[src/rtl/cla_slice_sequencer.sv]
// ============================================================================
// cla_slice_sequencer : WORDS*16-bit adder built from one time-shared 16-bit
//                       carry-lookahead slice, least-significant slice first.
// Revision 1.0
// ============================================================================
`timescale 1ns/1ps
`default_nettype none

module cla_slice_sequencer #(
  parameter int WORDS = 4,
  parameter int IDXW  = 4
) (
  input  logic                  clk,
  input  logic                  rst_n,
  input  logic                  in_valid,
  output logic                  in_ready,
  input  logic [16*WORDS-1:0]   in_a,
  input  logic [16*WORDS-1:0]   in_b,
  input  logic                  in_cin,
  output logic                  out_valid,
  input  logic                  out_ready,
  output logic [16*WORDS-1:0]   out_sum,
  output logic                  out_cout,
  output logic                  busy,
  output logic [IDXW-1:0]       slice_idx
);

  localparam int W = 16 * WORDS;

  typedef enum logic [1:0] {
    S_IDLE = 2'd0,
    S_RUN  = 2'd1,
    S_DONE = 2'd2
  } state_e;

  state_e            state_q, state_d;
  logic [W-1:0]      a_q, a_d, b_q, b_d, sum_q, sum_d;
  logic              carry_q, carry_d, cout_q, cout_d;
  logic [IDXW-1:0]   idx_q, idx_d;

  logic [IDXW+3:0]   w_base;
  logic [15:0]       w_a, w_b, w_p, w_g, w_sum;
  logic [3:0]        w_pb, w_gb, w_gp, w_gg, w_gc;
  logic              w_cnx, w_cny, w_cnz, w_pbo, w_gbo, w_cout;
  logic [W-1:0]      w_mask;

  assign w_base = {idx_q, 4'b0000};
  assign w_a    = 16'(a_q >> w_base);
  assign w_b    = 16'(b_q >> w_base);
  assign w_p    = w_a ^ w_b;
  assign w_g    = w_a & w_b;

  // Each 4-bit group reports active-low P/G and ripples its sum bits from the
  // group carry supplied by the lookahead unit.
  for (genvar i = 0; i < 4; i++) begin : g_grp
    logic [3:0] p, g, c;
    assign p       = w_p[4*i +: 4];
    assign g       = w_g[4*i +: 4];
    assign w_pb[i] = ~&p;
    assign w_gb[i] = ~(g[3] | (p[3] & g[2]) | (p[3] & p[2] & g[1]) |
                       (p[3] & p[2] & p[1] & g[0]));
    assign c[0]    = w_gc[i];
    for (genvar j = 0; j < 4; j++) begin : g_bit
      assign w_sum[4*i+j] = p[j] ^ c[j];
      if (j < 3) begin : g_rip
        assign c[j+1] = g[j] | (p[j] & c[j]);
      end
    end
  end

  assign w_gp  = ~w_pb;
  assign w_gg  = ~w_gb;
  assign w_cnx = w_gg[0] | (w_gp[0] & carry_q);
  assign w_cny = w_gg[1] | (w_gp[1] & w_gg[0]) | (w_gp[1] & w_gp[0] & carry_q);
  assign w_cnz = w_gg[2] | (w_gp[2] & w_gg[1]) | (w_gp[2] & w_gp[1] & w_gg[0]) |
                 (w_gp[2] & w_gp[1] & w_gp[0] & carry_q);
  assign w_gbo = ~(w_gg[3] | (w_gp[3] & w_gg[2]) | (w_gp[3] & w_gp[2] & w_gg[1]) |
                   (w_gp[3] & w_gp[2] & w_gp[1] & w_gg[0]));
  assign w_pbo  = |w_pb;
  assign w_cout = ~w_gbo | (~w_pbo & carry_q);
  assign w_gc   = {w_cnz, w_cny, w_cnx, carry_q};

  assign w_mask = W'(16'hFFFF) << w_base;

  always_comb begin
    state_d = state_q;
    a_d     = a_q;
    b_d     = b_q;
    carry_d = carry_q;
    idx_d   = idx_q;
    sum_d   = sum_q;
    cout_d  = cout_q;
    case (state_q)
      S_IDLE: begin
        if (in_valid) begin
          a_d     = in_a;
          b_d     = in_b;
          carry_d = in_cin;
          idx_d   = '0;
          state_d = S_RUN;
        end
      end
      S_RUN: begin
        sum_d   = (sum_q & ~w_mask) | (W'(w_sum) << w_base);
        carry_d = w_cout;
        if (idx_q == IDXW'(WORDS - 1)) begin
          cout_d  = w_cout;
          idx_d   = '0;
          state_d = S_DONE;
        end else begin
          idx_d = idx_q + IDXW'(1);
        end
      end
      S_DONE: begin
        if (out_ready) state_d = S_IDLE;
      end
      default: state_d = S_IDLE;
    endcase
  end

  always_ff @(posedge clk or negedge rst_n) begin
    if (!rst_n) begin
      state_q <= S_IDLE;
      a_q     <= '0;
      b_q     <= '0;
      carry_q <= 1'b0;
      idx_q   <= '0;
      sum_q   <= '0;
      cout_q  <= 1'b0;
    end else begin
      state_q <= state_d;
      a_q     <= a_d;
      b_q     <= b_d;
      carry_q <= carry_d;
      idx_q   <= idx_d;
      sum_q   <= sum_d;
      cout_q  <= cout_d;
    end
  end

  assign in_ready  = (state_q == S_IDLE);
  assign out_valid = (state_q == S_DONE);
  assign busy      = (state_q == S_RUN) || (state_q == S_DONE);
  assign slice_idx = idx_q;
  assign out_sum   = sum_q;
  assign out_cout  = cout_q;

endmodule

`default_nettype wire

[config.mk]
export PLATFORM = ihp-sg13g2
export DESIGN_NAME = cla_slice_sequencer
export DESIGN_NICKNAME = d
export VERILOG_FILES = /design/src/rtl/cla_slice_sequencer.sv
export SDC_FILE = /design/constraint.sdc
export NUM_CORES = 1
export LEC_CHECK = 0
export BUFFER_PORTS_ARGS = -buffer_cell sg13g2_buf_4
export CORE_UTILIZATION = 56
export CTS_CLUSTER_SIZE = 4
export DETAILED_ROUTE_END_ITERATION = 16
export HOLD_SLACK_MARGIN = 0.1
export PLACE_DENSITY_LB_ADDON = 0.12
export SETUP_SLACK_MARGIN = 0.3
export SLEW_MARGIN = 30
export SYNTH_ARGS = -nofsm -noshare
export SYNTH_HDL_FRONTEND = slang
export SYNTH_SLANG_ARGS = --single-unit
[constraint.sdc]
create_clock -name clk -period 2.5 [get_ports clk]
set_input_delay 0.625 -clock clk [delete_from_list [all_inputs] [get_ports clk]]
set_output_delay 0.625 -clock clk [all_outputs]
set_load 0.01 [all_outputs]
* Word level (Yosys, flattened, before mapping)
Cells that the tools add are included.
** Word-level totals
- Flip-flop bits (word level) :: 200
- Bits of input ports :: 133
- Output and inout bits :: 72
** Operators by class
- $add $sub $neg :: 1
- Equality and inequality tests :: 6
- Shifts and indexed selects :: 4
- Multiplexer cells :: 9
- Bitwise logic cells :: 109
- Reduce and logical (&&, ||, !) cells :: 16
** Operators by type and width (number)
- >> shifter 64 x 8 -> 16 bit :: 2
- bitwise AND 64 bit :: 1
- NOT 64 bit :: 1
- OR 64 bit :: 1
- left shift 16 x 8 -> 64 bit :: 1
- left shift 16 x 8 -> 64 bit, first input constant :: 1
- bitwise AND 1 bit :: 47
- OR 1 bit :: 34
- bitwise AND 16 bit :: 1
- AND reduction 4 bit :: 4
- XOR 1 bit :: 16
- XOR 16 bit :: 1
- two-way mux 4 bit :: 2
- NOT 4 bit :: 2
- case mux 4 bit (2 select lines) :: 1
- two-way mux 2 bit :: 3
- case mux 2 bit (3 select lines) :: 1
- AND reduction 2 bit :: 3
- NOT 1 bit :: 5
- adder 4 x 1 -> 4 bit, second input constant :: 1
- equality test 4 x 2 -> 1 bit, second input constant :: 1
- logical NOT 1 bit :: 4
- inequality test 2 bit, second input constant :: 2
- OR reduction 4 bit :: 1
- other kinds (9) :: 9

* Longest topological paths before layout
Gate-level depths: netlist of the first run.
- Depth in word-level cells :: 21
- Mapped depth :: 15
- Gate-level depth less buffers :: 10

* Least setup slack after synthesis of the first run
Ideal clock, no wire load.
- Path kind :: reg-to-reg
- Start :: reg idx_q[0], in the netlist slice_idx[0]
- End :: reg sum_q[11], in the netlist out_sum[11]
- Library setup time :: 0.130 ns
- Arrival time :: 1.720 ns
- Setup slack :: 0.650 ns
- Cell stages (with the launch flop) :: 13
- Clock period less this slack :: 1.850 ns
- Cells stage by stage :: dfrbpq_1 > buf_8 > buf_8 > mux2_2 > a221oi_1 > nor4_2 > o21ai_1 > a21oi_2 > a21o_1 > and3_1 > buf_2 > xnor2_1 > o21ai_1
** Between the ends
- Longest elaborated chain between the ends :: 20
** Ends and longest elaborated chain
- from (decl) :: RTL line 39 : logic [IDXW-1:0] idx_q, idx_d;
- from (signal assigned) :: RTL line 135 : idx_q <= idx_d;
- >> shifter 64 x 8 -> 16 bit (on tied branches) :: RTL line 48, 49
- XOR 16 bit / bitwise AND 16 bit (equally long branches) :: RTL line 50, 51
- bitwise AND 1 bit (on tied branches) :: RTL line 60, 61
- OR 1 bit, or another cell as far along :: RTL line 60 : assign w_gb[i] = ~(g[3] | (p[3] & g[2]) | (p[3] & p[2] & g[1]) |
- OR 1 bit / bitwise AND 1 bit (equally long branches) :: RTL line 60, 61
- OR 1 bit :: RTL line 60
- NOT 1 bit :: RTL line 60
- NOT 4 bit :: RTL line 72 : assign w_gg = ~w_gb;
- (+4 left out)
- OR 1 bit :: RTL line 66 : assign c[j+1] = g[j] | (p[j] & c[j]);
- bitwise AND 1 bit :: RTL line 66
- OR 1 bit :: RTL line 66
- bitwise AND 1 bit :: RTL line 66
- OR 1 bit :: RTL line 66
- XOR 1 bit :: RTL line 64 : assign w_sum[4*i+j] = p[j] ^ c[j];
- left shift 16 x 8 -> 64 bit :: RTL line 104 : sum_d = (sum_q & ~w_mask) | (W'(w_sum) << w_base);
- OR 64 bit (*) :: RTL line 104
- to (signal assigned) :: RTL line 136 : sum_q <= sum_d;
- to (decl) :: RTL line 37 : logic [W-1:0] a_q, a_d, b_q, b_d, sum_q, sum_d;
Mark *: on every way between the ends. The rest lies on a longest branch, timed or not.
A chain may end at the register's enable or synchronous reset.

* Worst setup path in the final report of the first run
- Start :: reg idx_q[0], in the netlist slice_idx[0]
- End :: reg sum_q[63], in the netlist out_sum[63]
** Between the ends
- Longest elaborated chain between the ends :: 21
** Ends and longest elaborated chain (RTL line)
- >> shifter 64 x 8 -> 16 bit (on tied branches) :: 48, 49
- XOR 16 bit / bitwise AND 16 bit (equally long branches) :: 50, 51
- bitwise AND 1 bit (on tied branches) :: 60, 61
- OR 1 bit, or another cell as far along :: 60
- OR 1 bit / bitwise AND 1 bit (equally long branches) :: 60, 61
- OR 1 bit :: 60
- NOT 1 bit :: 60
- NOT 4 bit :: 72
- (+5 left out)
- OR 1 bit :: 66
- bitwise AND 1 bit :: 66
- OR 1 bit :: 66
- bitwise AND 1 bit :: 66
- OR 1 bit :: 66
- XOR 1 bit :: 64
- left shift 16 x 8 -> 64 bit :: 104
- OR 64 bit (*) :: 104
Marked as above.

==> insert_results.sql, run 1 <==
INSERT INTO impl_metrics (metric_group, metric, value, unit) VALUES
('clock_tree', 'clock_tree.buffer_depth', '3', ''),
('routing', 'vias', '7834', ''),
('yosys', 'synthTopCellsByCount', 'sg13g2_dfrbpq_1, sg13g2_mux2_1, sg13g2_nand2_1', ''),
('critical_path', 'critical_path_arrival', '2340', 'ps'),
('status', 'outcome', 'finished, violations left', ''),
('critical_path', 'crit_fanout', '8', ''),
('clock_tree', 'clkLatencyLatePin', '370', 'ps'),
('routing', 'wire_per_inst', '31.6', 'um'),
('floorplan', 'initial_utilization', '0.568', ''),
('global_route', 'first_global_vias', '8395', ''),
('placed_design', 'post-dp-hpwl', '30900', 'um'),
('placed_design', 'port_buffers', '204', ''),
('critical_path', 'worstSetupStartpointType', 'flop', ''),
('routing', 'routed_via_density', '6.31', ''),
('yosys', 'netlist.top_cell.by_area', 'sg13g2_dfrbpq_1', ''),
('floorplan', 'n_tap_cell', '0', ''),
('floorplan', 'chipHeight', '215', 'um'),
('sta', 'fmaxAchievable', '473', 'MHz'),
('clock_tree', 'tritoncts', 'done', ''),
('routing', 'drtIter0Drc', '446', ''),
('yosys', 'ys_ff_latch', '200', ''),
('yosys', 'mappedNetlistNets', '1037', ''),
('sta', 'final.period_utilization', '0.846', ''),
('floorplan', 'dieArea', '46200', 'um^2'),
('critical_path', 'ordered_list_of_cells_on_the_worst_path', 'buf_1 -> buf_2 -> buf_1 -> mux2_1 -> nand2_1 -> o21ai_1 -> nand2_1 -> nand2_1 -> a221oi_1 -> nor2_2 -> xnor2_1 -> buf_2 -> o21ai_1', ''),
('global_route', 'global_route.usage.total', '0.113', ''),
('critical_path', 'critPathKind', 'flop to flop', ''),
('sta', 'setup_viol_count_final', '0', ''),
('global_route', 'grt_antenna_before_repair', '0', ''),
('critical_path', 'crit_buf_inv', '4', ''),
('sta', 'tightestPinTransition', '375', 'ps'),
('sta', 'number_of_max_fanout_violations_in_the_final_report', '1', ''),
('floorplan', 'core_region_area', '31900', 'um^2'),
('min_path', 'hold_path.class', 'flop to flop', ''),
('finish', 'nNetsFinal', '1368', ''),
('sta', 'relSlewSlack', '0.850', ''),
('sta', 'grt_setup_unrepaired', 'true', ''),
('yosys', 'synth_ff_type', 'sg13g2_dfrbpq_1', ''),
('finish', 'num_antenna_cells', '0', ''),
('critical_path', 'required', '2730', 'ps'),
('critical_path', 'path_common_cell', 'sg13g2_nand2_1', ''),
('critical_path', 'max_incr_delay_on_cp', '220', 'ps'),
('yosys', 'syn-mean-instance-area', '20.0', 'um^2'),
('global_route', 'grt_max_degree', '17', ''),
('placed_design', 'gp_congestion', '0.565', ''),
('yosys', 'number_of_different_library_cells_in_the_post_synthesis_netlist', '42', ''),
('yosys', 'post_synth_main_area_contributors', 'sg13g2_dfrbpq_1, sg13g2_mux2_1, sg13g2_nand2_1, sg13g2_o21ai_1, sg13g2_nand3_1', ''),
('yosys', 'synth_cells', '904', ''),
('routing', 'antenna_violating_nets_post_route', '0', ''),
('clock_tree', 'cts.reportedPaths.clkPinSlew', '30', 'ps'),
('finish', 'num-fill-cells', '1353', ''),
('finish', 'area.growth.synth_to_final', '27.5', '%'),
('floorplan', 'io_pins', '205', ''),
('finish', 'final_layout_size_suffix_gt1_frac', '0.254', ''),
('status', 'failed_checks', 'max-fanout violations', ''),
('global_route', 'global_route_wire_length_before_repair', '59400', 'um'),
('routing', 'wl', '39200', 'um'),
('floorplan', 'die-width', '215', 'um'),
('clock_tree', 'tritoncts_num_sinks', '200', ''),
('critical_path', 'critical_path.slowest_cell', 'sg13g2_mux2_1', ''),
('job', 'count_of_maximum_capacitance_violations', '0', ''),
('yosys', 'synth_most_common_cell', 'sg13g2_dfrbpq_1', ''),
('critical_path', 'timing.critical_path.max_delay_family', 'buffers and inverters', ''),
('routing', 'drtPass1Iterations', '5', ''),
('yosys', 'yosysWarnings', '1', ''),
('sta', 'period_needed', '2110', 'ps'),
('sta', 'clock_skews', '7.91', 'ps'),
('floorplan', 'core.rowCount', '47', ''),
('yosys', 'seq_area_frac_synth', '0.541', ''),
('yosys', 'synth_top_area_frac', '0.541', ''),
('global_route', 'gr-total-overflow', '0', ''),
('clock_tree', 'cts.htree.levels', '5', ''),
('critical_path', 'setup.worst_path.end_class', 'flop', ''),
('yosys', 'syn_area', '18100', 'um^2'),
('sta', 'timing_hold_violations_final', '0', ''),
('sta', 'setup-tns-final', '0', 'ps'),
('clock_tree', 'clock_tree.root_cell', 'sg13g2_buf_8', ''),
('clock_tree', 'tritoncts.num_buffers', '49', ''),
('routing', 'drc', '0', ''),
('sta', 'timing_max_transition_violations_final', '0', '');
## cell type report
| class | count | area [um^2] | area share |
|---|---|---|---|
| clock inverters | 8 | 43.5 | 0.00189 |
| repair buffers | 345 | 4130 | 0.179 |
| clock buffers | 49 | 1500 | 0.0651 |
| multi-input cells | 632 | 7580 | 0.328 |
| inverters | 7 | 38.1 | 0.00165 |
| flip-flops and latches | 200 | 9800 | 0.424 |
## through the flow
stage                     setup slack (ps)  hold WS [ps]   util  instances  cell area, um^2
final                                  386           285  0.724       1241            23100
after CTS                              302           287  0.717       1225            22900
after global placement                 282           275  0.667       1162            21300
after floorplan                        650           287      -        904            18100
after global routing                   271           304  0.724       1241            23100
after detailed placement               194           279  0.667       1162            21300
## flip-flops by register name, indices dropped and copies added, names as in the netlist
register,flops
out_cout,1
b_q,64
state_q,2
carry_q,1
a_q,64
out_sum,64
slice_idx,4
## tightest hold or removal path: stages (launching register included)
cell	delay, ps
sg13g2_dfrbpq_1	180
sg13g2_nand2_1	40
sg13g2_o21ai_1	40
## kinds of logic (layout without fill, tap and decap cells)
kind of cell              after synthesis  in the layout  synth area share
and+or+nand+nor                       283            283             0.136
DFF                                   200            200             0.541
muxes                                 175            175             0.176
AOI/OAI and AO/OA                     148            148            0.0834
buffers and inverters                  72            409            0.0429
xor gates and xnor gates               26             26            0.0208
## timing repair
item	CTS	global route
endpoints found under the setup margin	35	45
pin swaps	8	14
resized for setup	5	23
hold buffers	0	0
setup buffers	6	16
## final timing paths
check / startpoint / endpoint / slack (ps) / cells after the start
worst max register to register: slice_idx[0]$_DFFE_PN0P_ / out_sum[63]$_DFFE_PN0P_ / 390 / 13
max in group asynchronous: rst_n / b_q[41]$_DFFE_PN0P_ / 1330 / 4
worst min-delay path: out_sum[48]$_DFFE_PN0P_ / out_sum[48]$_DFFE_PN0P_ / 280 / 2
worst min register to register: out_sum[48]$_DFFE_PN0P_ / out_sum[48]$_DFFE_PN0P_ / 280 / 2
min in group asynchronous: rst_n / out_sum[59]$_DFFE_PN0P_ / 630 / 2
worst max-delay path: slice_idx[0]$_DFFE_PN0P_ / out_sum[63]$_DFFE_PN0P_ / 390 / 13
## routing by layer
layer / vias to the layer above / GRT usage / routed length (um)
Metal2: 3620 / 0.259 / 19100
Metal1: 4039 / - / -
Metal4: 4 / 0.00162 / 986
Metal3: 171 / 0.196 / 19100
Metal5: - / 0 / 14
## layout by cell type (no fill, tap or decap), types with 3 or more instances in the layout
cell type | netlist | final
sg13g2_or4_1 | 5 | 5
sg13g2_or2_1 | 10 | 10
sg13g2_a21oi_2 | 3 | 6
sg13g2_o21ai_1 | 79 | 79
sg13g2_a221oi_1 | 16 | 16
sg13g2_buf_2 | 5 | 25
sg13g2_nand2_1 | 115 | 115
sg13g2_dfrbpq_1 | 200 | 198
sg13g2_and2_1 | 12 | 11
sg13g2_nor2b_1 | 7 | 7
sg13g2_buf_16 | 1 | 16
sg13g2_nand4_1 | 17 | 17
sg13g2_buf_4 | 8 | 209
sg13g2_and3_1 | 5 | 5
sg13g2_mux2_1 | 171 | 171
sg13g2_a21o_1 | 7 | 7
sg13g2_a22oi_1 | 19 | 19
sg13g2_nand3_1 | 38 | 38
sg13g2_nand3b_1 | 3 | 3
sg13g2_nor2_1 | 28 | 27
sg13g2_buf_8 | 9 | 37
sg13g2_xor2_1 | 11 | 11
sg13g2_nand2b_1 | 9 | 9
sg13g2_inv_1 | 7 | 15
sg13g2_buf_1 | 40 | 107
sg13g2_xnor2_1 | 15 | 15
sg13g2_mux2_2 | 4 | 4
sg13g2_a21oi_1 | 23 | 20
sg13g2_nor2_2 | 2 | 3
sg13g2_or4_2 | 3 | 3
sg13g2_nor3_1 | 17 | 16
Power of run 1 is not shown: default switching activity piles up to over one toggle a cycle in this logic, so the estimate is an artifact.
==> run 2, diff against run 1 <==
CORE_UTILIZATION = 51   (was 56)
clock period = 1.9 ns   (was 2.5 ns; I/O delays follow)
==> insert_results.sql, run 2 (synthesis results as in run 1) <==
INSERT INTO impl_metrics (metric_group, metric, value, unit) VALUES
('critical_path', 'rr_endpoint', 'out_sum[47]$_DFFE_PN0P_', ''),
('finish', 'layout.cells.most_common', 'sg13g2_buf_4', ''),
('job', 'count_of_maximum_capacitance_violations', '0', ''),
('placed_design', 'dpl-instance-area', '22100', 'um^2'),
('clock_tree', 'cts.htree.levels', '5', ''),
('routing', 'vias', '8158', ''),
('sta', 'grt_setup_unrepaired', 'true', ''),
('clock_tree', 'cts-hold-fix-buffers', '0', ''),
('critical_path', 'timing.critical_path.max_delay_family', 'compound AO/OA/AOI/OAI gates', ''),
('floorplan', 'chipHeight', '223', 'um'),
('floorplan', 'die-width', '223', 'um'),
('critical_path', 'worstSetupStartpointType', 'flop', ''),
('routing', 'wire_per_inst', '29.8', 'um'),
('routing', 'drc', '0', ''),
('critical_path', 'crit_path_start', 'slice_idx[0]$_DFFE_PN0P_', ''),
('critical_path', 'crit_buf_inv', '3', ''),
('finish', 'final-seq-area', '9810', 'um^2'),
('clock_tree', 'cts.reportedPaths.clkPinSlew', '30', 'ps'),
('critical_path', 'required', '2140', 'ps'),
('critical_path', 'critical_path_arrival', '2270', 'ps'),
('finish', 'final_layout_size_suffix_gt1_frac', '0.282', ''),
('critical_path', 'reg2reg_setup_slack', '-130', 'ps'),
('min_path', 'hold_depth', '2', ''),
('clock_tree', 'tritoncts.num_buffers', '49', ''),
('floorplan', 'core_region_area', '34900', 'um^2'),
('finish', 'nNetsFinal', '1486', ''),
('sta', 'setup_ws', '-125', 'ps'),
('finish', 'multi_input_comb_area', '7670', 'um^2'),
('floorplan', 'io_pins', '205', ''),
('global_route', 'first_global_vias', '8815', ''),
('clock_tree', 'clkLatencyLatePin', '380', 'ps'),
('sta', 'timing_hold_violations_final', '0', ''),
('routing', 'routed_via_density', '6.00', ''),
('sta', 'clock_skews', '9.36', 'ps'),
('placed_design', 'port_buffers', '204', ''),
('min_path', 'hold_path.class', 'input pin to flop', ''),
('critical_path', 'r2r.worst_path.cells', '13', ''),
('routing', 'drtPass1Iterations', '4', ''),
('floorplan', 'dieArea', '49900', 'um^2'),
('critical_path', 'setup.worst_path.end_class', 'flop', ''),
('floorplan', 'initial_utilization', '0.520', ''),
('sta', 'tightestPinTransition', '344', 'ps'),
('finish', 'post-route-cell-area', '24600', 'um^2'),
('clock_tree', 'tritoncts_num_sinks', '200', ''),
('routing', 'drtIter0Drc', '409', ''),
('global_route', 'grt_antenna_before_repair', '0', ''),
('sta', 'timing_max_transition_violations_final', '0', ''),
('finish', 'utilization', '0.706', ''),
('clock_tree', 'tritoncts', 'done', ''),
('sta', 'setup_viol_count_final', '48', ''),
('finish', 'area.growth.synth_to_final', '35.8', '%'),
('min_path', 'hp-start', 'out_ready', ''),
('global_route', 'grt_max_degree', '17', ''),
('finish', 'layout.cells.most_common_list', 'sg13g2_buf_4, sg13g2_dfrbpq_1, sg13g2_buf_1', ''),
('placed_design', 'post-dp-hpwl', '31600', 'um'),
('global_route', 'global_route.usage.total', '0.107', ''),
('routing', 'antenna_violating_nets_post_route', '0', ''),
('critical_path', 'critical_path.slowest_cell', 'sg13g2_dfrbpq_2', ''),
('critical_path', 'crit_fanout', '7', ''),
('critical_path', 'critPathKind', 'flop to flop', ''),
('status', 'failed_checks', 'max-fanout violations, negative setup slack', ''),
('sta', 'final.period_utilization', '1.07', ''),
('floorplan', 'core.rowCount', '49', ''),
('sta', 'fmaxAchievable', '494', 'MHz'),
('global_route', 'global_route_wire_length_before_repair', '61900', 'um'),
('routing', 'wl', '40500', 'um'),
('finish', 'num_antenna_cells', '0', ''),
('status', 'outcome', 'finished, violations left', ''),
('clock_tree', 'clock_tree.root_cell', 'sg13g2_buf_8', ''),
('global_route', 'gr-total-overflow', '0', ''),
('critical_path', 'ordered_list_of_cells_on_the_worst_path', 'buf_8 -> mux2_2 -> or2_1 -> a221oi_1 -> nor4_2 -> o21ai_1 -> a21oi_2 -> buf_1 -> a221oi_1 -> nor2_2 -> xnor2_1 -> buf_2 -> o21ai_1', ''),
('clock_tree', 'clock_tree.buffer_depth', '3', ''),
('sta', 'relSlewSlack', '0.863', ''),
('placed_design', 'place_worst_setup_slack', '-154', 'ps'),
('finish', 'num-fill-cells', '1560', ''),
('critical_path', 'worst-path-stages', '13', ''),
('critical_path', 'crit-reg2reg-launch', 'slice_idx[0]$_DFFE_PN0P_', ''),
('critical_path', 'max_incr_delay_on_cp', '240', 'ps'),
('sta', 'number_of_max_fanout_violations_in_the_final_report', '1', ''),
('floorplan', 'n_tap_cell', '0', ''),
('min_path', 'whs_endpoint', 'state_q[1]$_DFFE_PN0P_', ''),
('placed_design', 'gp_congestion', '0.563', ''),
('sta', 'period_needed', '2030', 'ps');
run 2: changes by cell type in the layout (fill, tap and decap cells not counted), moves of 8 or more:
cell,before,now
sg13g2_buf_8,37,58
sg13g2_nand2_1,115,106
sg13g2_nand2_2,1,10
sg13g2_buf_2,25,38
sg13g2_buf_4,209,217
sg13g2_buf_1,107,181
run 2: how the worst max path moves through the flow:
stage	to	slack [ps]
finish	out_sum[47]$_DFFE_PN0P_	-130
global route	out_sum[29]$_DFFE_PN0P_	-270
floorplan	out_sum[28]$_DFFE_PN0P_	130
CTS	out_sum[47]$_DFFE_PN0P_	-110
detailed placement	out_sum[11]$_DFFE_PN0P_	-150
global placement	out_sum[14]$_DFFE_PN0P_	-90
run 2: cell type report:
class / count / share of cell area
Clock inverter: 8 / 0.00177
Multi-Input combinational cell: 632 / 0.312
Clock buffer: 50 / 0.0614
Timing Repair Buffer: 463 / 0.225
Inverter: 7 / 0.00155
Sequential cell: 200 / 0.399
run 2: per-layer routing:
layer / up-vias / global-route usage / wire length, um
Metal5: - / 0 / 0
Metal4: 0 / 0 / 1080
Metal3: 147 / 0.187 / 19700
Metal2: 3718 / 0.246 / 19800
Metal1: 4293 / - / -
run 2: timing repair:
action / 4_1_cts / 5_1_grt
gates resized for setup: 44 / 26
pin swaps: 38 / 45
setup buffers: 42 / 22
endpoints found under the setup margin: 66 / 68
run 2: per-stage QoR:
step                setup TNS (ps)  hold slack, ps  std cells
floorplan                        0             287        904
global placement             -2430             274       1238
detailed placement           -4380             278       1238
CTS                          -2710             230       1338
global route                -10770             234       1360
finish                       -3560             255       1360
Power of run 2 is left out for the same reason.
==> run 3, diff against run 2 <==
ABC_AREA = 1   (was default)
CORE_UTILIZATION = 49   (was 51)
==> insert_results.sql, run 3 <==
INSERT INTO impl_metrics (metric_group, metric, value, unit) VALUES
('status', 'outcome', 'finished, violations left', ''),
('status', 'failed_checks', 'max-fanout violations, negative setup slack', ''),
('sta', 'final.period_utilization', '1.39', ''),
('critical_path', 'critical_path.slowest_cell', 'sg13g2_dfrbpq_2', ''),
('yosys', 'synth_most_common_cell', 'sg13g2_dfrbpq_1', ''),
('yosys', 'synth_top_area_frac', '0.602', ''),
('routing', 'drtIter0Drc', '344', ''),
('floorplan', 'initial_utilization', '0.504', ''),
('finish', 'post_layout_nonfiller_instances', '1306', ''),
('clock_tree', 'tritoncts_num_sinks', '200', ''),
('sta', 'timing_hold_violations_final', '0', ''),
('critical_path', 'path_common_cell', 'sg13g2_buf_1', ''),
('placed_design', 'gp_congestion', '0.543', ''),
('yosys', 'number_of_different_library_cells_in_the_post_synthesis_netlist', '26', ''),
('routing', 'drtPass1Iterations', '4', ''),
('finish', 'utilization', '0.707', ''),
('routing', 'route.metal3.wl', '17300', 'um'),
('finish', 'num_antenna_cells', '0', ''),
('routing', 'antenna_violating_nets_post_route', '0', ''),
('routing', 'routed_via_density', '5.60', ''),
('routing', 'drc', '0', ''),
('yosys', 'syn-mean-instance-area', '20.1', 'um^2'),
('finish', 'final_layout_size_suffix_gt1_frac', '0.282', ''),
('sta', 'fmaxAchievable', '379', 'MHz'),
('clock_tree', 'clock_tree.buffer_depth', '3', ''),
('placed_design', 'post-dp-hpwl', '28300', 'um'),
('sta', 'number_of_max_fanout_violations_in_the_final_report', '1', ''),
('global_route', 'global_route_wire_length_before_repair', '56000', 'um'),
('critical_path', 'rr_endpoint', 'out_sum[53]$_DFFE_PN0P_', ''),
('yosys', 'ys_ff_latch', '200', ''),
('yosys', 'synth_ff_type', 'sg13g2_dfrbpq_1', ''),
('routing', 'route.metal4.wl', '526', 'um'),
('floorplan', 'core_region_area', '32300', 'um^2'),
('yosys', 'netlist.top_cell.by_area', 'sg13g2_dfrbpq_1', ''),
('yosys', 'mappedNetlistNets', '944', ''),
('sta', 'whs', '260', 'ps'),
('yosys', 'seq_area_frac_synth', '0.602', ''),
('critical_path', 'critical_path_arrival', '2880', 'ps'),
('yosys', 'syn_area', '16300', 'um^2'),
('floorplan', 'dieArea', '47200', 'um^2'),
('clock_tree', 'tritoncts', 'done', ''),
('sta', 'clock_skews', '8.55', 'ps'),
('sta', 'setup-tns-final', '-28340', 'ps'),
('global_route', 'first_global_vias', '8025', ''),
('clock_tree', 'clock_tree.root_cell', 'sg13g2_buf_8', ''),
('finish', 'layout.cells.most_common', 'sg13g2_buf_1', ''),
('critical_path', 'worstSetupStartpointType', 'flop', ''),
('critical_path', 'reg2reg_setup_slack', '-740', 'ps'),
('critical_path', 'required', '2140', 'ps'),
('critical_path', 'crit_buf_inv', '15', ''),
('yosys', 'synth_cells', '811', ''),
('clock_tree', 'tritoncts.num_buffers', '49', ''),
('global_route', 'gr-total-overflow', '0', ''),
('critical_path', 'crit-reg2reg-launch', 'slice_idx[0]$_DFFE_PN0P_', ''),
('critical_path', 'setup.worst_path.end_class', 'flop', ''),
('finish', 'layout.cells.most_common_list', 'sg13g2_buf_1, sg13g2_buf_4, sg13g2_dfrbpq_1', ''),
('min_path', 'hp-start', 'out_ready', ''),
('sta', 'grt_setup_unrepaired', 'true', ''),
('floorplan', 'io_pins', '205', ''),
('global_route', 'grt_antenna_before_repair', '0', ''),
('routing', 'vias', '7314', ''),
('critical_path', 'r2r.worst_path.cells', '28', ''),
('yosys', 'synthTopCellsByCount', 'sg13g2_dfrbpq_1, sg13g2_nand2_1, sg13g2_mux2_1', ''),
('yosys', 'post_synth_main_area_contributors', 'sg13g2_dfrbpq_1, sg13g2_mux2_1, sg13g2_nand2_1, sg13g2_o21ai_1, sg13g2_a22oi_1', ''),
('floorplan', 'die-width', '217', 'um'),
('min_path', 'hold_path.class', 'input pin to flop', ''),
('critical_path', 'timing.critical_path.max_delay_family', 'buffers and inverters', ''),
('critical_path', 'max_incr_delay_on_cp', '210', 'ps'),
('clock_tree', 'clkLatencyLatePin', '380', 'ps'),
('floorplan', 'chipHeight', '217', 'um'),
('sta', 'timing_max_transition_violations_final', '0', ''),
('routing', 'wire_per_inst', '28.0', 'um'),
('critical_path', 'critPathKind', 'flop to flop', ''),
('global_route', 'grt_max_degree', '17', ''),
('clock_tree', 'cts.htree.levels', '5', ''),
('placed_design', 'dpl.cell_count', '1179', ''),
('sta', 'period_needed', '2640', 'ps'),
('min_path', 'whs_endpoint', 'state_q[1]$_DFFE_PN0P_', ''),
('global_route', 'global_route.usage.total', '0.103', ''),
('routing', 'drt-metal2-wl', '18800', 'um'),
('yosys', 'yosysWarnings', '1', ''),
('job', 'count_of_maximum_capacitance_violations', '0', ''),
('floorplan', 'core.rowCount', '47', ''),
('sta', 'setup_viol_count_final', '54', ''),
('sta', 'tightestPinTransition', '420', 'ps'),
('clock_tree', 'cts-hold-fix-buffers', '0', ''),
('routing', 'wl', '36600', 'um'),
('critical_path', 'crit_fanout', '7', ''),
('sta', 'relSlewSlack', '0.832', ''),
('placed_design', 'port_buffers', '204', ''),
('routing', 'maxUsedRoutingLayer', 'Metal4', ''),
('finish', 'nNetsFinal', '1432', ''),
('sta', 'setup_ws', '-736', 'ps'),
('min_path', 'hold_depth', '2', ''),
('finish', 'area.growth.synth_to_final', '40.4', '%'),
('floorplan', 'n_tap_cell', '0', ''),
('clock_tree', 'cts.reportedPaths.clkPinSlew', '30', 'ps'),
('finish', 'num-fill-cells', '1441', '');
run 3: changes by cell type after synthesis, sizes merged, moves of 11 or more:
cell,change
nand4,-16
a22oi,+21
inv,+39
nor3,-18
o21ai,-22
mux2,-52
nand2,+46
a21oi,-13
buf,-25
nor2b,+15
a221oi,-12
and2,-11
run 3: cell type report:
class	instances	area [um^2]	share of cell area
clock buffers	50	1510	0.0662
clock inverters	8	43.5	0.00191
inverters	46	269	0.0118
multi-input cells	527	6050	0.265
flip-flops and latches	200	9810	0.429
repair buffers	475	5170	0.226
run 3: repair_timing:
action / in CTS / in global routing
gates resized for setup: 19 / 30
setup buffers: 59 / 10
pin swaps: 8 / 6
setup endpoints to repair: 53 / 59
run 3: kinds of logic after synthesis:
family                 after synthesis  share of synthesized area
buffers and inverters               84                     0.0350
flip-flops                         200                      0.602
AND/OR/NAND/NOR                    253                      0.125
XOR/XNOR                            24                     0.0214
multiplexers                       123                      0.137
AO/OA/AOI/OAI                      127                     0.0794
run 3: how the worst max path moves through the flow:
stage                        startpoint  slack (ps)  depth (start not counted)                 endpoint
2_1_floorplan  slice_idx[0]$_DFFE_PN0P_        -410                         28  out_sum[14]$_DFFE_PN0P_
3_3_place_gp   slice_idx[2]$_DFFE_PN0P_        -460                         32  out_sum[31]$_DFFE_PN0P_
3_5_place_dp   slice_idx[2]$_DFFE_PN0P_        -560                         32  out_sum[31]$_DFFE_PN0P_
4_1_cts        slice_idx[1]$_DFFE_PN0P_        -540                         30  out_sum[31]$_DFFE_PN0P_
5_1_grt        slice_idx[0]$_DFFE_PN0P_        -910                         29  out_sum[53]$_DFFE_PN0P_
6_report       slice_idx[0]$_DFFE_PN0P_        -740                         28  out_sum[53]$_DFFE_PN0P_
run 3: per-layer routing:
metal / vias to the layer above / track usage
Metal4: 0 / 0.000744
Metal5: - / 0
Metal1: 3898 / -
Metal3: 105 / 0.175
Metal2: 3311 / 0.242
run 3: through the flow:
step                setup slack, ps  instance area, um^2
global placement               -456                20600
detailed placement             -560                20600
finish                         -736                22800
CTS                            -540                22700
global route                   -910                22800
floorplan                      -413                16300
Power of run 3 is left out for the same reason.
